### config.mk
export PLATFORM = asap7
export DESIGN_NAME = dclk_tx_multilane_flat
export DESIGN_NICKNAME = d
export VERILOG_FILES = /design/src/rtl/dclk_tx_multilane_if.sv /design/src/rtl/dclk_tx_multilane.sv /design/src/flat_wrapper.sv
export SDC_FILE = /design/constraint.sdc
export NUM_CORES = 1
export LEC_CHECK = 0
export BUFFER_PORTS_ARGS = -buffer_cell BUFx2_ASAP7_75t_R
export CAP_MARGIN = 40
export CORE_AREA = 0.5 0.5 12 12.2
export CORNER = WC
export DETAILED_ROUTE_END_ITERATION = 8
export DIE_AREA = 0 0 12.5 12.7
export SYNTH_ARGS = -nofsm -noshare
export SYNTH_HDL_FRONTEND = slang
export SYNTH_SLANG_ARGS = --single-unit
### constraint.sdc
# times in ps, capacitances in fF
create_clock -name clk -period 870 [get_ports clk]
set_input_delay 43.5 -clock clk [delete_from_list [all_inputs] [get_ports clk]]
set_output_delay 43.5 -clock clk [all_outputs]
set_load 1 [all_outputs]
### src/rtl/dclk_tx_multilane_if.sv
// Parallel-side flit handshake between the router output arbiter and the lane serialiser.
// The arbiter drives req/parallel_in; the serialiser answers with tx_busy (FIFO full).
interface dclk_tx_multilane_if #(
    parameter int FLIT_W = 8
);
    logic              req;
    logic [FLIT_W-1:0] parallel_in;
    logic              tx_busy;

    modport master (output req, output parallel_in, input tx_busy);
    modport slave  (input req, input parallel_in, output tx_busy);
endinterface

### src/rtl/dclk_tx_multilane.sv
// Multi-lane flit serialiser: FIFO-buffered flits striped over LANES start/stop-framed lanes.
// Optional per-lane even parity bit before the stop bit when DCLK_TX_PARITY_EN is defined.
module dclk_tx_multilane #(
    parameter int FLIT_W      = 8,
    parameter int LANES       = 1,
    parameter int DEPTH       = 4,
    parameter int SYNC_STAGES = 2,
    parameter int GAP         = 0
) (
    input  logic                     clk,
    input  logic                     reset,
    dclk_tx_multilane_if.slave       flit_bus,
    input  logic                     channel_busy,
    output logic [LANES-1:0]         serial_out,
    output logic                     tx_active,
    output logic                     flit_done,
    output logic [$clog2(DEPTH):0]   fifo_level
);

    localparam int BEATS = FLIT_W / LANES;
`ifdef DCLK_TX_PARITY_EN
    localparam int PAR   = 1;
`else
    localparam int PAR   = 0;
`endif
    localparam int F     = BEATS + 2 + PAR;
    localparam int CNT_W = $clog2(F);
    localparam int PTR_W = $clog2(DEPTH);
    localparam int LVL_W = PTR_W + 1;
    localparam logic [3:0] GAP_LOAD = 4'((GAP > 0) ? GAP - 1 : 0);

    typedef enum logic [1:0] {S_IDLE, S_SEND, S_GAP} state_t;

    state_t                 state_reg, state_next;
    logic [CNT_W-1:0]       bit_cnt_reg, bit_cnt_next;
    logic [3:0]             gap_cnt_reg, gap_cnt_next;
    logic [SYNC_STAGES-1:0] sync_reg;
    logic                   busy_sync;

    logic [FLIT_W-1:0]      mem_reg [DEPTH];
    logic [PTR_W-1:0]       wr_ptr_reg, rd_ptr_reg;
    logic [LVL_W-1:0]       level_reg;
    logic                   fifo_full, push, pop, load, can_launch;
    logic [FLIT_W-1:0]      head_flit;

    // channel_busy comes from the receiver's clock domain
    always_ff @(posedge clk or negedge reset) begin
        if (!reset) begin
            sync_reg <= '0;
        end else begin
            sync_reg <= {sync_reg[SYNC_STAGES-2:0], channel_busy};
        end
    end
    assign busy_sync = sync_reg[SYNC_STAGES-1];

    assign fifo_full        = (level_reg == LVL_W'(DEPTH));
    assign flit_bus.tx_busy = fifo_full;
    assign fifo_level       = level_reg;
    assign push             = flit_bus.req & ~fifo_full;
    assign pop              = load;
    assign head_flit        = mem_reg[rd_ptr_reg];

    // Storage is not reset; only the pointers and the level define FIFO contents.
    always_ff @(posedge clk) begin
        if (push) begin
            mem_reg[wr_ptr_reg] <= flit_bus.parallel_in;
        end
    end

    always_ff @(posedge clk or negedge reset) begin
        if (!reset) begin
            wr_ptr_reg <= '0;
            rd_ptr_reg <= '0;
            level_reg  <= '0;
        end else begin
            if (push) begin
                wr_ptr_reg <= wr_ptr_reg + PTR_W'(1);
            end
            if (pop) begin
                rd_ptr_reg <= rd_ptr_reg + PTR_W'(1);
            end
            case ({push, pop})
                2'b10:   level_reg <= level_reg + LVL_W'(1);
                2'b01:   level_reg <= level_reg - LVL_W'(1);
                default: level_reg <= level_reg;
            endcase
        end
    end

    always_ff @(posedge clk or negedge reset) begin
        if (!reset) begin
            state_reg   <= S_IDLE;
            bit_cnt_reg <= '0;
            gap_cnt_reg <= '0;
        end else begin
            state_reg   <= state_next;
            bit_cnt_reg <= bit_cnt_next;
            gap_cnt_reg <= gap_cnt_next;
        end
    end

    assign can_launch = (level_reg != '0) && !busy_sync;

    always_comb begin
        state_next   = state_reg;
        bit_cnt_next = bit_cnt_reg;
        gap_cnt_next = gap_cnt_reg;
        load         = 1'b0;
        case (state_reg)
            S_IDLE: begin
                if (can_launch) begin
                    load         = 1'b1;
                    state_next   = S_SEND;
                    bit_cnt_next = '0;
                end
            end
            S_SEND: begin
                if (bit_cnt_reg == CNT_W'(F - 1)) begin
                    if (GAP > 0) begin
                        state_next   = S_GAP;
                        gap_cnt_next = GAP_LOAD;
                    end else if (can_launch) begin
                        load         = 1'b1;
                        bit_cnt_next = '0;
                    end else begin
                        state_next = S_IDLE;
                    end
                end else begin
                    bit_cnt_next = bit_cnt_reg + CNT_W'(1);
                end
            end
            S_GAP: begin
                // Launching straight from the last gap cycle keeps the idle run at exactly GAP.
                if (gap_cnt_reg == '0) begin
                    if (can_launch) begin
                        load         = 1'b1;
                        state_next   = S_SEND;
                        bit_cnt_next = '0;
                    end else begin
                        state_next = S_IDLE;
                    end
                end else begin
                    gap_cnt_next = gap_cnt_reg - 4'd1;
                end
            end
            default: state_next = S_IDLE;
        endcase
    end

    assign tx_active = (state_reg == S_SEND);
    assign flit_done = tx_active && (bit_cnt_reg == CNT_W'(F - 1));

    genvar gi, gk;
    generate
        for (gi = 0; gi < LANES; gi++) begin : g_lane
            logic [BEATS-1:0] lane_data;
            logic [F-1:0]     frame_load;
            logic [F-1:0]     shift_reg;

            // Lane gi takes every LANES-th flit bit starting at gi, LSB first.
            for (gk = 0; gk < BEATS; gk++) begin : g_beat
                assign lane_data[gk] = head_flit[gi + gk * LANES];
            end

`ifdef DCLK_TX_PARITY_EN
            assign frame_load = {1'b1, ^lane_data, lane_data, 1'b1};
`else
            assign frame_load = {1'b1, lane_data, 1'b1};
`endif

            always_ff @(posedge clk or negedge reset) begin
                if (!reset) begin
                    shift_reg <= '0;
                end else if (load) begin
                    shift_reg <= frame_load;
                end else if (tx_active) begin
                    shift_reg <= shift_reg >> 1;
                end
            end

            assign serial_out[gi] = shift_reg[0] & tx_active;
        end
    endgenerate

endmodule

### src/flat_wrapper.sv
// flat-port wrapper written by rule: the top's interface ports become plain ports
module dclk_tx_multilane_flat 
#(
    parameter int FLIT_W      = 8,
    parameter int LANES       = 1,
    parameter int DEPTH       = 4,
    parameter int SYNC_STAGES = 2,
    parameter int GAP         = 0
)
  (clk, reset, channel_busy, serial_out, tx_active, flit_done, fifo_level, flit_bus_req, flit_bus_parallel_in, flit_bus_tx_busy);
  dclk_tx_multilane_if #(.FLIT_W(FLIT_W)) flit_bus_i ();
  input  logic clk;
  input  logic reset;
  input  logic channel_busy;
  output logic [LANES-1:0] serial_out;
  output logic tx_active;
  output logic flit_done;
  output logic [$clog2(DEPTH):0] fifo_level;
  input wire logic [$bits(flit_bus_i.req)-1:0] flit_bus_req;
  input wire logic [$bits(flit_bus_i.parallel_in)-1:0] flit_bus_parallel_in;
  output wire logic [$bits(flit_bus_i.tx_busy)-1:0] flit_bus_tx_busy;
  assign flit_bus_i.req = flit_bus_req;
  assign flit_bus_i.parallel_in = flit_bus_parallel_in;
  assign flit_bus_tx_busy = flit_bus_i.tx_busy;
  dclk_tx_multilane #(.FLIT_W(FLIT_W), .LANES(LANES), .DEPTH(DEPTH), .SYNC_STAGES(SYNC_STAGES), .GAP(GAP)) u_core (.clk(clk), .reset(reset), .flit_bus(flit_bus_i), .channel_busy(channel_busy), .serial_out(serial_out), .tx_active(tx_active), .flit_done(flit_done), .fifo_level(fifo_level));
endmodule
# ---- After elaboration in Yosys (flattened, before gate mapping)
# Memories as Yosys holds them, arrays and structs flattened.
# Cells that the tools add are included.
# Widths: inputs -> output; s select.
dict set report word_totals {
  ramBits 32
  input_bits 12
  word_cells 60
  out_inout_bits 7
  regBits 29
  n_memories 1
}
dict set report classes {
  add_sub_neg 6
  n_mux 19
  n_bitwise 4
  n_eq_ne 10
  reduce_logical 12
}
# name depth width read_ports rd_clocked_by_memory_dff write_ports line
set memory_table {}
lappend memory_table {u_core.mem_reg 4 8 1 0 1 dclk_tx_multilane.sv:40} ;# logic [FLIT_W-1:0] mem_reg [DEPTH];
# cell n
set ops {}
lappend ops {{$mux 10} 2}
lappend ops {{$mux 4} 3}
lappend ops {{$pmux 4 s3} 1}
lappend ops {{$mux 2} 4}
lappend ops {{$mux 1} 6}
lappend ops {{$pmux 2 s3} 1}
lappend ops {{$pmux 3 s2} 1}
lappend ops {{$reduce_bool 3->1} 2}
lappend ops {{$add 2x1->2 const B} 2}
lappend ops {{$add 4x1->4 const B} 1}
lappend ops {{$eq 2x1->1 const B} 2}
lappend ops {{$eq 2x2->1 const B} 2}
lappend ops {{$eq 4x4->1 const B} 1}
lappend ops {{$logic_not 4->1} 1}
lappend ops {{$ne 2x1->1 const B} 2}
lappend ops {{$ne 2x2->1 const B} 2}
lappend ops {{$reduce_and 2->1} 2}
lappend ops {{$reduce_and 4->1} 1}
lappend ops {{$reduce_bool 2->1} 2}
lappend ops {{$sub 4x1->4 const B} 1}
lappend ops {{$add 3x1->3 const B} 1}
lappend ops {{$eq 3x3->1 const B} 1}
lappend ops {{$pmux 1 s3} 1}
lappend ops {{$sub 3x1->3 const B} 1}
lappend ops {{other kinds (5)} 8}

# ---- Logic depth before layout (Yosys ltp)
# Gate-level depths: netlist of the first run.
dict set report depth {
  depth_word 7
  ltp_mapped 7
  depth_no_buf 5
}

# ---- Worst setup path before layout of the first run
# Ideal clock, no wire load.
dict set report synth_path {
  kind {reg2reg}
  from {reg u_core.level_reg[1], in the netlist u_core.fifo_level[1]}
  to {reg u_core.level_reg[0], in the netlist u_core.fifo_level[0]}
  path_buffers 1
  stages_incl_launch_ff 6
  slack_ps 502.1
  synth_period_minus_slack_ps 367.9
  setup_time_ps 34.1
  t_arrival_ps 333.8
  t_required_ps 835.9
  path_cell_list {DFFASRHQNx1 -> NAND2x2 -> OA21x2 -> BUFx3 -> XNOR2x2 -> XNOR2x2}
}
dict set report synth_between {
  elab_chain_cells 7
  word_cells_on_any_way 13
  classes_between {3 x eq/ne; 5 x mux; 2 x bitwise; 3 x reduce/logical}
}
# element line
set synth_rtl {}
lappend synth_rtl {{from (decl)} dclk_tx_multilane.sv:42} ;# logic [LVL_W-1:0] level_reg;
lappend synth_rtl {{from (signal assigned)} dclk_tx_multilane.sv:83} ;# 2'b10: level_reg <= level_reg + LVL_W'(1);
lappend synth_rtl {{from (signal assigned)} dclk_tx_multilane.sv:84} ;# 2'b01: level_reg <= level_reg - LVL_W'(1);
lappend synth_rtl {{from (signal assigned)} dclk_tx_multilane.sv:85} ;# default: level_reg <= level_reg;
lappend synth_rtl {{$reduce_bool 3->1} dclk_tx_multilane.sv:102} ;# assign can_launch = (level_reg != '0) && !busy_sync;
lappend synth_rtl {{$logic_and 1x1->1} dclk_tx_multilane.sv:102}
lappend synth_rtl {{$mux 1} {dclk_tx_multilane.sv:111, dclk_tx_multilane.sv:122, dclk_tx_multilane.sv:135}}
lappend synth_rtl {{$mux 1, on equally long branches} {dclk_tx_multilane.sv:134, dclk_tx_multilane.sv:118}}
lappend synth_rtl {{$pmux 1 s3} dclk_tx_multilane.sv:109} ;# case (state_reg)
lappend synth_rtl {{$eq 2x1->1 / $eq 2x2->1 (equally long branches)} dclk_tx_multilane.sv:82} ;# case ({push, pop})
lappend synth_rtl {{$pmux 3 s2 / $reduce_bool 2->1 (equally long branches)} --}
# Several ways; a longest one is shown, not always the timed one.
# A chain may end at the register's enable or synchronous reset.

# ---- Final worst setup path of the first run
dict set report layout_path {
  from {reg u_core.level_reg[1], in the netlist u_core.fifo_level[1]}
  to {mem u_core.mem_reg[1][0]}
}
dict set report layout_between {
  elab_chain_cells 5
}
# element line
set layout_rtl {}
lappend layout_rtl {{$eq 3x3->1} dclk_tx_multilane.sv:56} ;# assign fifo_full = (level_reg == LVL_W'(DEPTH));
lappend layout_rtl {{$not 1->1} dclk_tx_multilane.sv:59} ;# assign push = flit_bus.req & ~fifo_full;
lappend layout_rtl {{$and 1x1->1} dclk_tx_multilane.sv:59}
lappend layout_rtl {{$mux 1} dclk_tx_multilane.sv:65} ;# if (push) begin
lappend layout_rtl {{$mux 1 (not written as such)} dclk_tx_multilane.sv:66} ;# mem_reg[wr_ptr_reg] <= flit_bus.parallel_in;
lappend layout_rtl {{to (decl)} dclk_tx_multilane.sv:40}
# Every way passes these cells.

==> results by group, run 1 <==
Status
  – Outcome: finished, violations left
  – Failing checks: hold timing

STA
  – Final setup viols: 0
  – Setup TNS: 0 ps
  – Max Clock Freq: 2160 MHz
  – Final worst clock skew: 7.44 ps
  – Slew Viols, Final: 0
  – Unrepaired setup endpoints after global routing: no
  – Slew @ Worst Pin: 226 ps
  – Fin crit period: 463 ps
  – Slew headroom: 29.3%
  – Tcrit/Tclk final: 53.2%
  – WHS: -1.27 ps
  – Final Hold Violating Endpoints: 9

GRT
  – Pin count of the biggest net entering global routing: 27
  – All-Layer GR Usage: 5.21%
  – Global-route wire length before repair: 1070 um
  – Vias in the first global route: 2302
  – Remaining Overflow, GRT: 0

Routing
  – Vias: 2379
  – DRT iter0 DRCs: 39
  – Drt first pass iters: 3
  – Number of nets with antenna violations after routing: 0
  – Via density per instance: 5.96
  – Post-route DRC: 0
  – WL final: 634 um
  – WL/cell: 1.59 um

Pwr
  – Sw frac: 35.1%
  – Clk network pwr share: 10.3%
  – Logic pwr share: 44.1%
  – Internal: 0.000179 W
  – Worst VDD drop: 1.17 mV
  – Switching Power: 0.0000971 W
  – Pwr/cell area: 6450 mW/mm^2
  – Flop pwr share: 45.6%
  – Design Power: 0.000276 W
  – Leak: 406 nW

Synth
  – #FFs+latches synth: 56
  – Ys async rst share: 42.9%
  – Ys Warns: 1
  – Seq/Total Area, Yosys: 47.8%
  – Mapped Cells: 268
  – Synthesized area: 38.6 sq um
  – Synthesized area per cell: 0.144 sq um
  – Netlist cell types: 29
  – Primary FF master, synth: DFFHQNx1

Worst setup path
  – CP arrival: 548 ps
  – Critical Path Start Type: flip-flop
  – WS Path Type: flip-flop to flip-flop
  – Req. time, crit path: 955 ps
  – Critical Path Sink Type: flip-flop
  – Critical path peak fanout: 16

Floorplanning
  – Starting Density: 29.0%
  – Die area: 159 sq um
  – Die X: 12.5 um
  – Die Y-Extent: 12.7 um
  – Rows: 43
  – Core area: 133 sq um
  – Io pins: 19

Clock tree
  – Inserted Clock Buffers: 5
  – Skew-Pair Late Insertion Delay: 85 ps
  – Root buf cell: BUFx4
  – Max Buffers Root-to-Sink: 2
  – H-tree depth: 2
  – Clk sinks: 56
  – CTS clk-pin slew, worst paths: 46 ps
  – TritonCTS clock tree: done
  – Setup bufs post-CTS: 0

Place
  – Placed insts: 380
  – Port buffer count: 18
  – Placer Congestion: 0.542
  – HPWL Detailed: 451 um

Final layout
  – Layout overhead on the synthesized area: 11.0%
  – Final Non-Filler Cells: 399
  – Inserted Diodes: 0
  – Largest register FFs: 32
  – Final #Nets: 324
  – Fraction of layout cells with a size suffix above 1: 27.8%

Job
  – Max-cap violations: 0

Min path
  – Worst hold path class: primary input to asynchronous set/reset pin
cell usage in the layout, fill, tap and decap left out, drive strengths merged:
| cell | count |
|---|---|
| DFFHQN | 32 |
| NAND2 | 10 |
| NOR2 | 29 |
| INV | 33 |
| OA211 | 8 |
| AO221 | 1 |
| AO21 | 46 |
| TIEHI | 24 |
| OAI21 | 12 |
| AOI21 | 2 |
| OR3 | 4 |
| OR2 | 9 |
| AND4 | 8 |
| OA21 | 8 |
| AO32 | 1 |
| DFFASRHQN | 24 |
| AOI22 | 1 |
| BUF | 36 |
| AND3 | 4 |
| AND2 | 7 |
| AO222 | 8 |
| XNOR2 | 5 |
| OR4 | 1 |
cells in the mapped netlist (5+ instances only):
master	instances	area (sq um)
BUFx3	5	0.437
OR2x2	9	0.787
NAND2x1	9	0.787
DFFASRHQNx1	24	9.10
NOR2x1	29	2.54
OAI21x1	12	1.40
XNOR2x2	5	0.802
AO222x2	8	1.40
OA211x2	8	0.933
BUFx6f	5	0.729
OA21x2	8	0.816
INVx1	28	1.22
AO21x1	46	4.02
AND2x2	7	0.612
DFFHQNx1	32	9.33
AND4x1	8	0.816
layer usage:
| metal | global-route usage, % | wire (um) | up-vias |
|---|---|---|---|
| M1 | - | - | 969 |
| M2 | 13.1 | 280 | 1291 |
| M3 | 10.0 | 301 | 94 |
| M4 | 1.18 | 40 | 25 |
| M5 | 1.18 | 11 | 0 |
| M6 | 0 | 0 | 0 |
| M7 | 0 | 0 | - |
cell type report:
cell class,count,area [sq um]
clock inverter,2,0.160
tie,24,1.05
sequential,56,18.4
timing repair buffer,30,2.19
inverter,31,1.40
clock buffer,6,0.583
tap,86,2.51
fill,625,90.1
multi-input combinational,164,16.5
worst max-delay path, cell delays in order, from the launching register on:
cell and delay, ps:
DFFASRHQNx1 127, NAND2x2 45, OA21x2 68, AND3x1 138, NOR2x1 43, AO21x1 40
power by group through the flow:
stage                     sequential, W  clock (W)  combinational (W)
after floorplan                0.000124          0           0.000121
after global placement         0.000129          0           0.000121
after detailed placement       0.000129          0           0.000122
after CTS                      0.000126  0.0000292           0.000123
after global routing           0.000128  0.0000309           0.000129
final                          0.000126  0.0000286           0.000122
timing repair:
action,4_1_cts,5_1_grt
endpoints found under the hold margin,50,0
hold buffers,11,0
gates resized for setup,0,0
cell families after synthesis:
kind of cell              share of synthesized area (%)
AOI/OAI and AO/OA                                  23.9
DFF                                                47.8
buffers and inverters                              9.37
other                                             0.113
xor gates and xnor gates                           2.08
and+or+nand+nor                                    16.8
final timing paths:
path | to | from | cells past startpoint | slack (ps)
setup / recovery | u_core.mem_reg[1][0] | u_core.fifo_level[1] | 5 | 407
hold / removal | u_core.bit_cnt_reg[3] | reset | 2 | -1
setup reg to reg | u_core.mem_reg[1][0] | u_core.fifo_level[1] | 5 | 407
hold reg to reg | u_core.sync_reg[1] | u_core.sync_reg[0] | 1 | 59
max in group asynchronous | u_core.wr_ptr_reg[0] | reset | 2 | 829
min in group clk | u_core.sync_reg[0] | channel_busy | 3 | 7
stage by stage:
step / setup slack, ps / hold slack, ps / utilization, % / instance area [sq um]
4_1_cts: 402 / 0.666 / 32.2 / 42.8
3_5_place_dp: 406 / 50.7 / 31.1 / 41.3
2_1_floorplan: 502 / 15.3 / - / 39.6
3_3_place_gp: 411 / 50.4 / 31.1 / 41.3
6_report: 407 / -1.27 / 32.2 / 42.8
5_1_grt: 384 / 3.13 / 32.2 / 42.8
Note: power is estimated with default switching activity, not from simulation.
==> run 2, diff against run 1 <==
Clock period 870 ps to 450 ps, I/O delays scaled along.
==> run 2 against run 1 <==
  * The flow still finishes with violations (hold timing)
  * Power up 100%
  * Clock skew fell by 0.80 ps
  * Sequential cell count is the same
  * Final cell count grew 4.3%
  * Register-to-register slack worse by 360 ps
  * Hold slack gained 0.93 ps
  * Via count grew 4.4%
  * Global-route usage increased by 0.21 points
  * First-iteration DRC count grew 130%
  * Combinational power is 99% higher
  * Critical path type is now flip-flop to primary output
  * Largest cell class unchanged
  * Highest routed layer unchanged
==> results by group, run 2 (synthesis results as in run 1) <==
Place
  – Placer Congestion: 0.528
  – Port buffer count: 18
  – HPWL Detailed: 456 um
  – Dpl ws: 48.6 ps
  – Placed insts: 385

Final layout
  – Sequential Area: 18.4 sq um
  – Final Non-Filler Cells: 416
  – Inserted Diodes: 0
  – Final #Nets: 341
  – Most frequent cells in the layout: AO21x1, BUFx2, DFFHQNx1
  – Largest register FFs: 32
  – Area of the multi-input gates: 16.5 sq um
  – Most common cell after layout, fill and taps aside: AO21x1
  – Fillers: 625
  – Fraction of layout cells with a size suffix above 1: 31.5%
  – Layout overhead on the synthesized area: 15.4%

STA
  – Slew Viols, Final: 0
  – WHS: -0.345 ps
  – Final worst clock skew: 6.64 ps
  – Max Clock Freq: 2380 MHz
  – Final Hold Violating Endpoints: 1
  – Tcrit/Tclk final: 93.3%
  – Fin crit period: 420 ps
  – Unrepaired setup endpoints after global routing: no
  – Slew headroom: 49.4%
  – Slew @ Worst Pin: 162 ps
  – Final setup viols: 0
  – Setup TNS: 0 ps
  – Final worst slack: 30.1 ps

GRT
  – Pin count of the biggest net entering global routing: 27
  – Global-route wire length before repair: 1100 um
  – Vias in the first global route: 2307
  – Remaining Overflow, GRT: 0
  – All-Layer GR Usage: 5.42%

Worst setup path
  – WS Path Type: flip-flop to primary output
  – Critical path peak fanout: 5
  – Most frequent CP cell: BUFx2
  – Crit-path slowest cell: DFFASRHQNx1
  – Critical Path Start Type: flip-flop
  – Critical Path Sink Type: primary output
  – Worst path max stage delay: 116 ps
  – Req. time, crit path: 428 ps
  – CP arrival: 397 ps
  – Worst-path cell chain: INVx1 -> AND4x1 -> BUFx2 -> AND2x2 -> BUFx2

Routing
  – Post-route DRC: 0
  – Vias: 2483
  – Number of nets with antenna violations after routing: 0
  – DRT iter0 DRCs: 89
  – Routed length on M2: 282 um
  – WL final: 651 um
  – Via density per instance: 5.97
  – WL/cell: 1.56 um
  – Drt first pass iters: 4
  – DR WL M3: 321 um
  – M4 routed WL: 35 um

Pwr
  – Flop pwr share: 43.3%
  – Worst VDD drop: 3.14 mV
  – Leak: 438 nW
  – Pwr/cell area: 12500 mW/mm^2
  – Internal: 0.000369 W
  – Switching Power: 0.000189 W
  – Logic pwr share: 43.5%
  – Sw frac: 33.8%
  – Clk network pwr share: 13.2%

Floorplanning
  – Io pins: 19
  – Core area: 133 sq um
  – Die area: 159 sq um
  – Die Y-Extent: 12.7 um
  – Starting Density: 29.0%
  – Rows: 43
  – Die X: 12.5 um

Clock tree
  – H-tree depth: 2
  – Max Buffers Root-to-Sink: 2
  – Root buf cell: BUFx4
  – Setup bufs post-CTS: 0
  – Inserted Clock Buffers: 5
  – CTS clk-pin slew, worst paths: 45 ps
  – # resized after CTS: 0
  – TritonCTS clock tree: done
  – Clk sinks: 56
  – Cts hold-fix bufs: 22
  – Skew-Pair Late Insertion Delay: 85 ps

Min path
  – Worst hold path class: primary input to asynchronous set/reset pin

Status
  – Failing checks: hold timing
  – Outcome: finished, violations left

Job
  – Max-cap violations: 0
run 2: cell count changes in the layout (fill, tap and decap cells not counted), sizes merged:
cell,change
BUF,+19
INV,-2
run 2: area by class of cell:
type                       count  share of cell area [%]
clock buffer                   8                    2.59
inverter                      31                    3.14
multi-input combinational    164                    37.1
sequential                    56                    41.4
tap                           86                    5.63
tie                           24                    2.36
timing repair buffer          47                    7.83
run 2: metal layers:
layer,up-vias,GRT usage (%),share of wire (%)
M1,1003,-,-
M2,1381,13.2,43
M3,82,10.7,49
M4,17,1.41,5.4
M5,0,1.23,1.7
M6,0,0,0
M7,-,0,0
run 2: per-stage QoR:
| step | utilization [%] | cell area (sq um) | total power [W] |
|---|---|---|---|
| after floorplan | - | 39.6 | 0.000473 |
| after CTS | 33.4 | 44.5 | 0.000561 |
| after detailed placement | 31.4 | 41.7 | 0.000487 |
| after global placement | 31.4 | 41.7 | 0.000484 |
| after global routing | 33.5 | 44.5 | 0.000581 |
| final | 33.5 | 44.5 | 0.000558 |
run 2: critical path: cells and delay by family (launching register included):
| kind | cells | cell delay [ps] |
|---|---|---|
| buf+inv | 3 | 105 |
| flops | 1 | 116 |
| simple gates | 2 | 91 |
run 2: final timing paths:
path | start | endpoint | slack [ps] | cells after the start
worst min-delay path | reset | u_core.bit_cnt_reg[2] | -0.3 | 3
max in group asynchronous | reset | u_core.rd_ptr_reg[1] | 406 | 3
worst max-delay path | u_core.bit_cnt_reg[0] | flit_done | 30 | 5
min in group clk | channel_busy | u_core.sync_reg[0] | 11 | 4
worst min register to register | u_core.sync_reg[0] | u_core.sync_reg[1] | 60 | 1
worst max register to register | u_core.fifo_level[1] | u_core.mem_reg[0][2] | 42 | 6
run 2: power groups by stage:
| stage | logic (W) | registers, W | clock network (W) |
|---|---|---|---|
| 2_1_floorplan | 0.000234 | 0.000239 | 0 |
| 3_3_place_gp | 0.000238 | 0.000246 | 0 |
| 3_5_place_dp | 0.000240 | 0.000247 | 0 |
| 4_1_cts | 0.000244 | 0.000242 | 0.0000753 |
| 5_1_grt | 0.000257 | 0.000246 | 0.0000785 |
| 6_report | 0.000243 | 0.000242 | 0.0000735 |
==> run 3, diff against run 2 <==
Settings changed: REMOVE_ABC_BUFFERS from default to 1, SLEW_MARGIN from default to 0.
==> run 3 against run 2 <==
  * The flow still finishes with violations (hold timing)
  * Final cell count rose by 0.48%
  * Die area unchanged
  * Via count fell by 0.24%
  * First-iteration DRC count shrank 37%
  * Routed wire length fell by 2.0%
  * Sequential share of layout area grew 0.14 points
  * Clock skew shrank 0.37 ps
  * Maximum frequency down 0.37%
==> results by group, run 3 (synthesis results as in run 1) <==
Clock tree
  – CTS clk-pin slew, worst paths: 44 ps
  – H-tree depth: 2
  – Setup bufs post-CTS: 0
  – Max Buffers Root-to-Sink: 2
  – Clk sinks: 56
  – Root buf cell: BUFx4
  – Skew-Pair Late Insertion Delay: 86 ps
  – # resized after CTS: 0
  – TritonCTS clock tree: done
  – Cts hold-fix bufs: 22
  – Inserted Clock Buffers: 5

Job
  – Max-cap violations: 0

Worst setup path
  – Worst path top cell family by delay: flip-flops
  – Critical path peak fanout: 5
  – Critical Path Sink Type: primary output
  – R2r setup slk: 36 ps
  – R2R depth: 6
  – Worst path max stage delay: 117 ps
  – Req. time, crit path: 428 ps
  – Most frequent CP cell: BUFx2
  – CP arrival: 399 ps
  – Worst-path cell chain: INVx1 -> AND4x1 -> BUFx2 -> AND2x2 -> BUFx2
  – WP buf/inv: 3
  – Critical Path Start Type: flip-flop
  – Crit-path slowest cell: DFFASRHQNx1
  – FF-to-FF Start: u_core.fifo_level[0]
  – WS Path Type: flip-flop to primary output
  – R2R Path End: u_core.mem_reg[2][6]

Status
  – Failing checks: hold timing
  – Outcome: finished, violations left

Floorplanning
  – Core area: 133 sq um
  – Die Y-Extent: 12.7 um
  – Starting Density: 29.0%
  – Io pins: 19
  – Die X: 12.5 um
  – Die area: 159 sq um
  – Rows: 43

GRT
  – Remaining Overflow, GRT: 0
  – All-Layer GR Usage: 5.24%
  – Pin count of the biggest net entering global routing: 27
  – Global-route wire length before repair: 1050 um
  – Vias in the first global route: 2269

Place
  – HPWL Detailed: 444 um
  – Placer Congestion: 0.546
  – Port buffer count: 18

STA
  – Setup TNS: 0 ps
  – Max Clock Freq: 2370 MHz
  – Final worst clock skew: 6.27 ps
  – Tcrit/Tclk final: 93.7%
  – Slew Viols, Final: 0
  – Slew headroom: 51.2%
  – Slew @ Worst Pin: 156 ps
  – Final setup viols: 0
  – Unrepaired setup endpoints after global routing: no
  – Final Hold Violating Endpoints: 6
  – Fin crit period: 421 ps
  – WHS: -0.868 ps

Final layout
  – Most frequent cells in the layout: AO21x1, BUFx2, DFFHQNx1
  – Fraction of layout cells with a size suffix above 1: 31.9%
  – Layout overhead on the synthesized area: 15.0%
  – Inserted Diodes: 0
  – Final #Nets: 343
  – Largest register FFs: 32

Min path
  – Worst hold path class: primary input to asynchronous set/reset pin

Pwr
  – Pwr/cell area: 12300 mW/mm^2
  – Leak: 433 nW
  – Worst VDD drop: 2.53 mV
  – Design Power: 0.000547 W

Routing
  – DRT iter0 DRCs: 56
  – Post-route DRC: 0
  – Drt first pass iters: 3
  – WL/cell: 1.53 um
  – Number of nets with antenna violations after routing: 0
  – Via density per instance: 5.93
  – WL final: 638 um
  – Vias: 2477
-- run 3: area by class of cell --
cell class / count / area [sq um]
tie cells: 24 / 1.05
flip-flops and latches: 56 / 18.4
repair buffers: 49 / 3.63
clock inverters: 1 / 0.0729
clock buffers: 7 / 0.787
well taps: 86 / 2.51
fillers: 644 / 88.5
multi-input cells: 164 / 16.5
inverters: 31 / 1.40
-- run 3: tightest hold or removal path: cells and delay by family --
kind                   cells  cell delay, ps
buffers and inverters      3             119
-- run 3: worst max path at each step --
stage | to | cells after the start | from | slack, ps
after floorplan | u_core.mem_reg[1][0] | 5 | u_core.fifo_level[1] | 32
after global placement | u_core.mem_reg[2][1] | 6 | u_core.fifo_level[0] | 50
after detailed placement | u_core.mem_reg[2][3] | 6 | u_core.fifo_level[0] | 45
after CTS | flit_done | 5 | u_core.bit_cnt_reg[0] | 28
after global routing | flit_done | 5 | u_core.bit_cnt_reg[0] | 11
final | flit_done | 5 | u_core.bit_cnt_reg[0] | 29
-- run 3: power by group --
group / leakage [nW] / total, W / internal [W] / switching (W)
Sequential: 151 / 0.000242 / 0.000201 / 0.0000406
Clock: 14.5 / 0.0000608 / 0.0000255 / 0.0000352
Combinational: 267 / 0.000244 / 0.000130 / 0.000114
Total: 433 / 0.000547 / 0.000357 / 0.000190
-- run 3: per-layer routing --
layer | GRT usage, % | vias to the layer above | wire [um]
M1 | - | 1007 | -
M2 | 13.4 | 1351 | 286
M3 | 9.65 | 101 | 302
M4 | 1.34 | 18 | 36
M5 | 1.42 | 0 | 13
M6 | 0 | 0 | 0
M7 | 0 | - | 0
-- run 3: through the flow --
step,utilization (%),setup slack [ps],area (sq um),std cells
floorplan,-,31.9,37.4,275
CTS,33.3,28.4,44.2,416
global placement,31.4,50.2,41.8,386
detailed placement,31.4,44.9,41.8,386
finish,33.4,28.6,44.4,418
global route,33.4,10.9,44.4,418
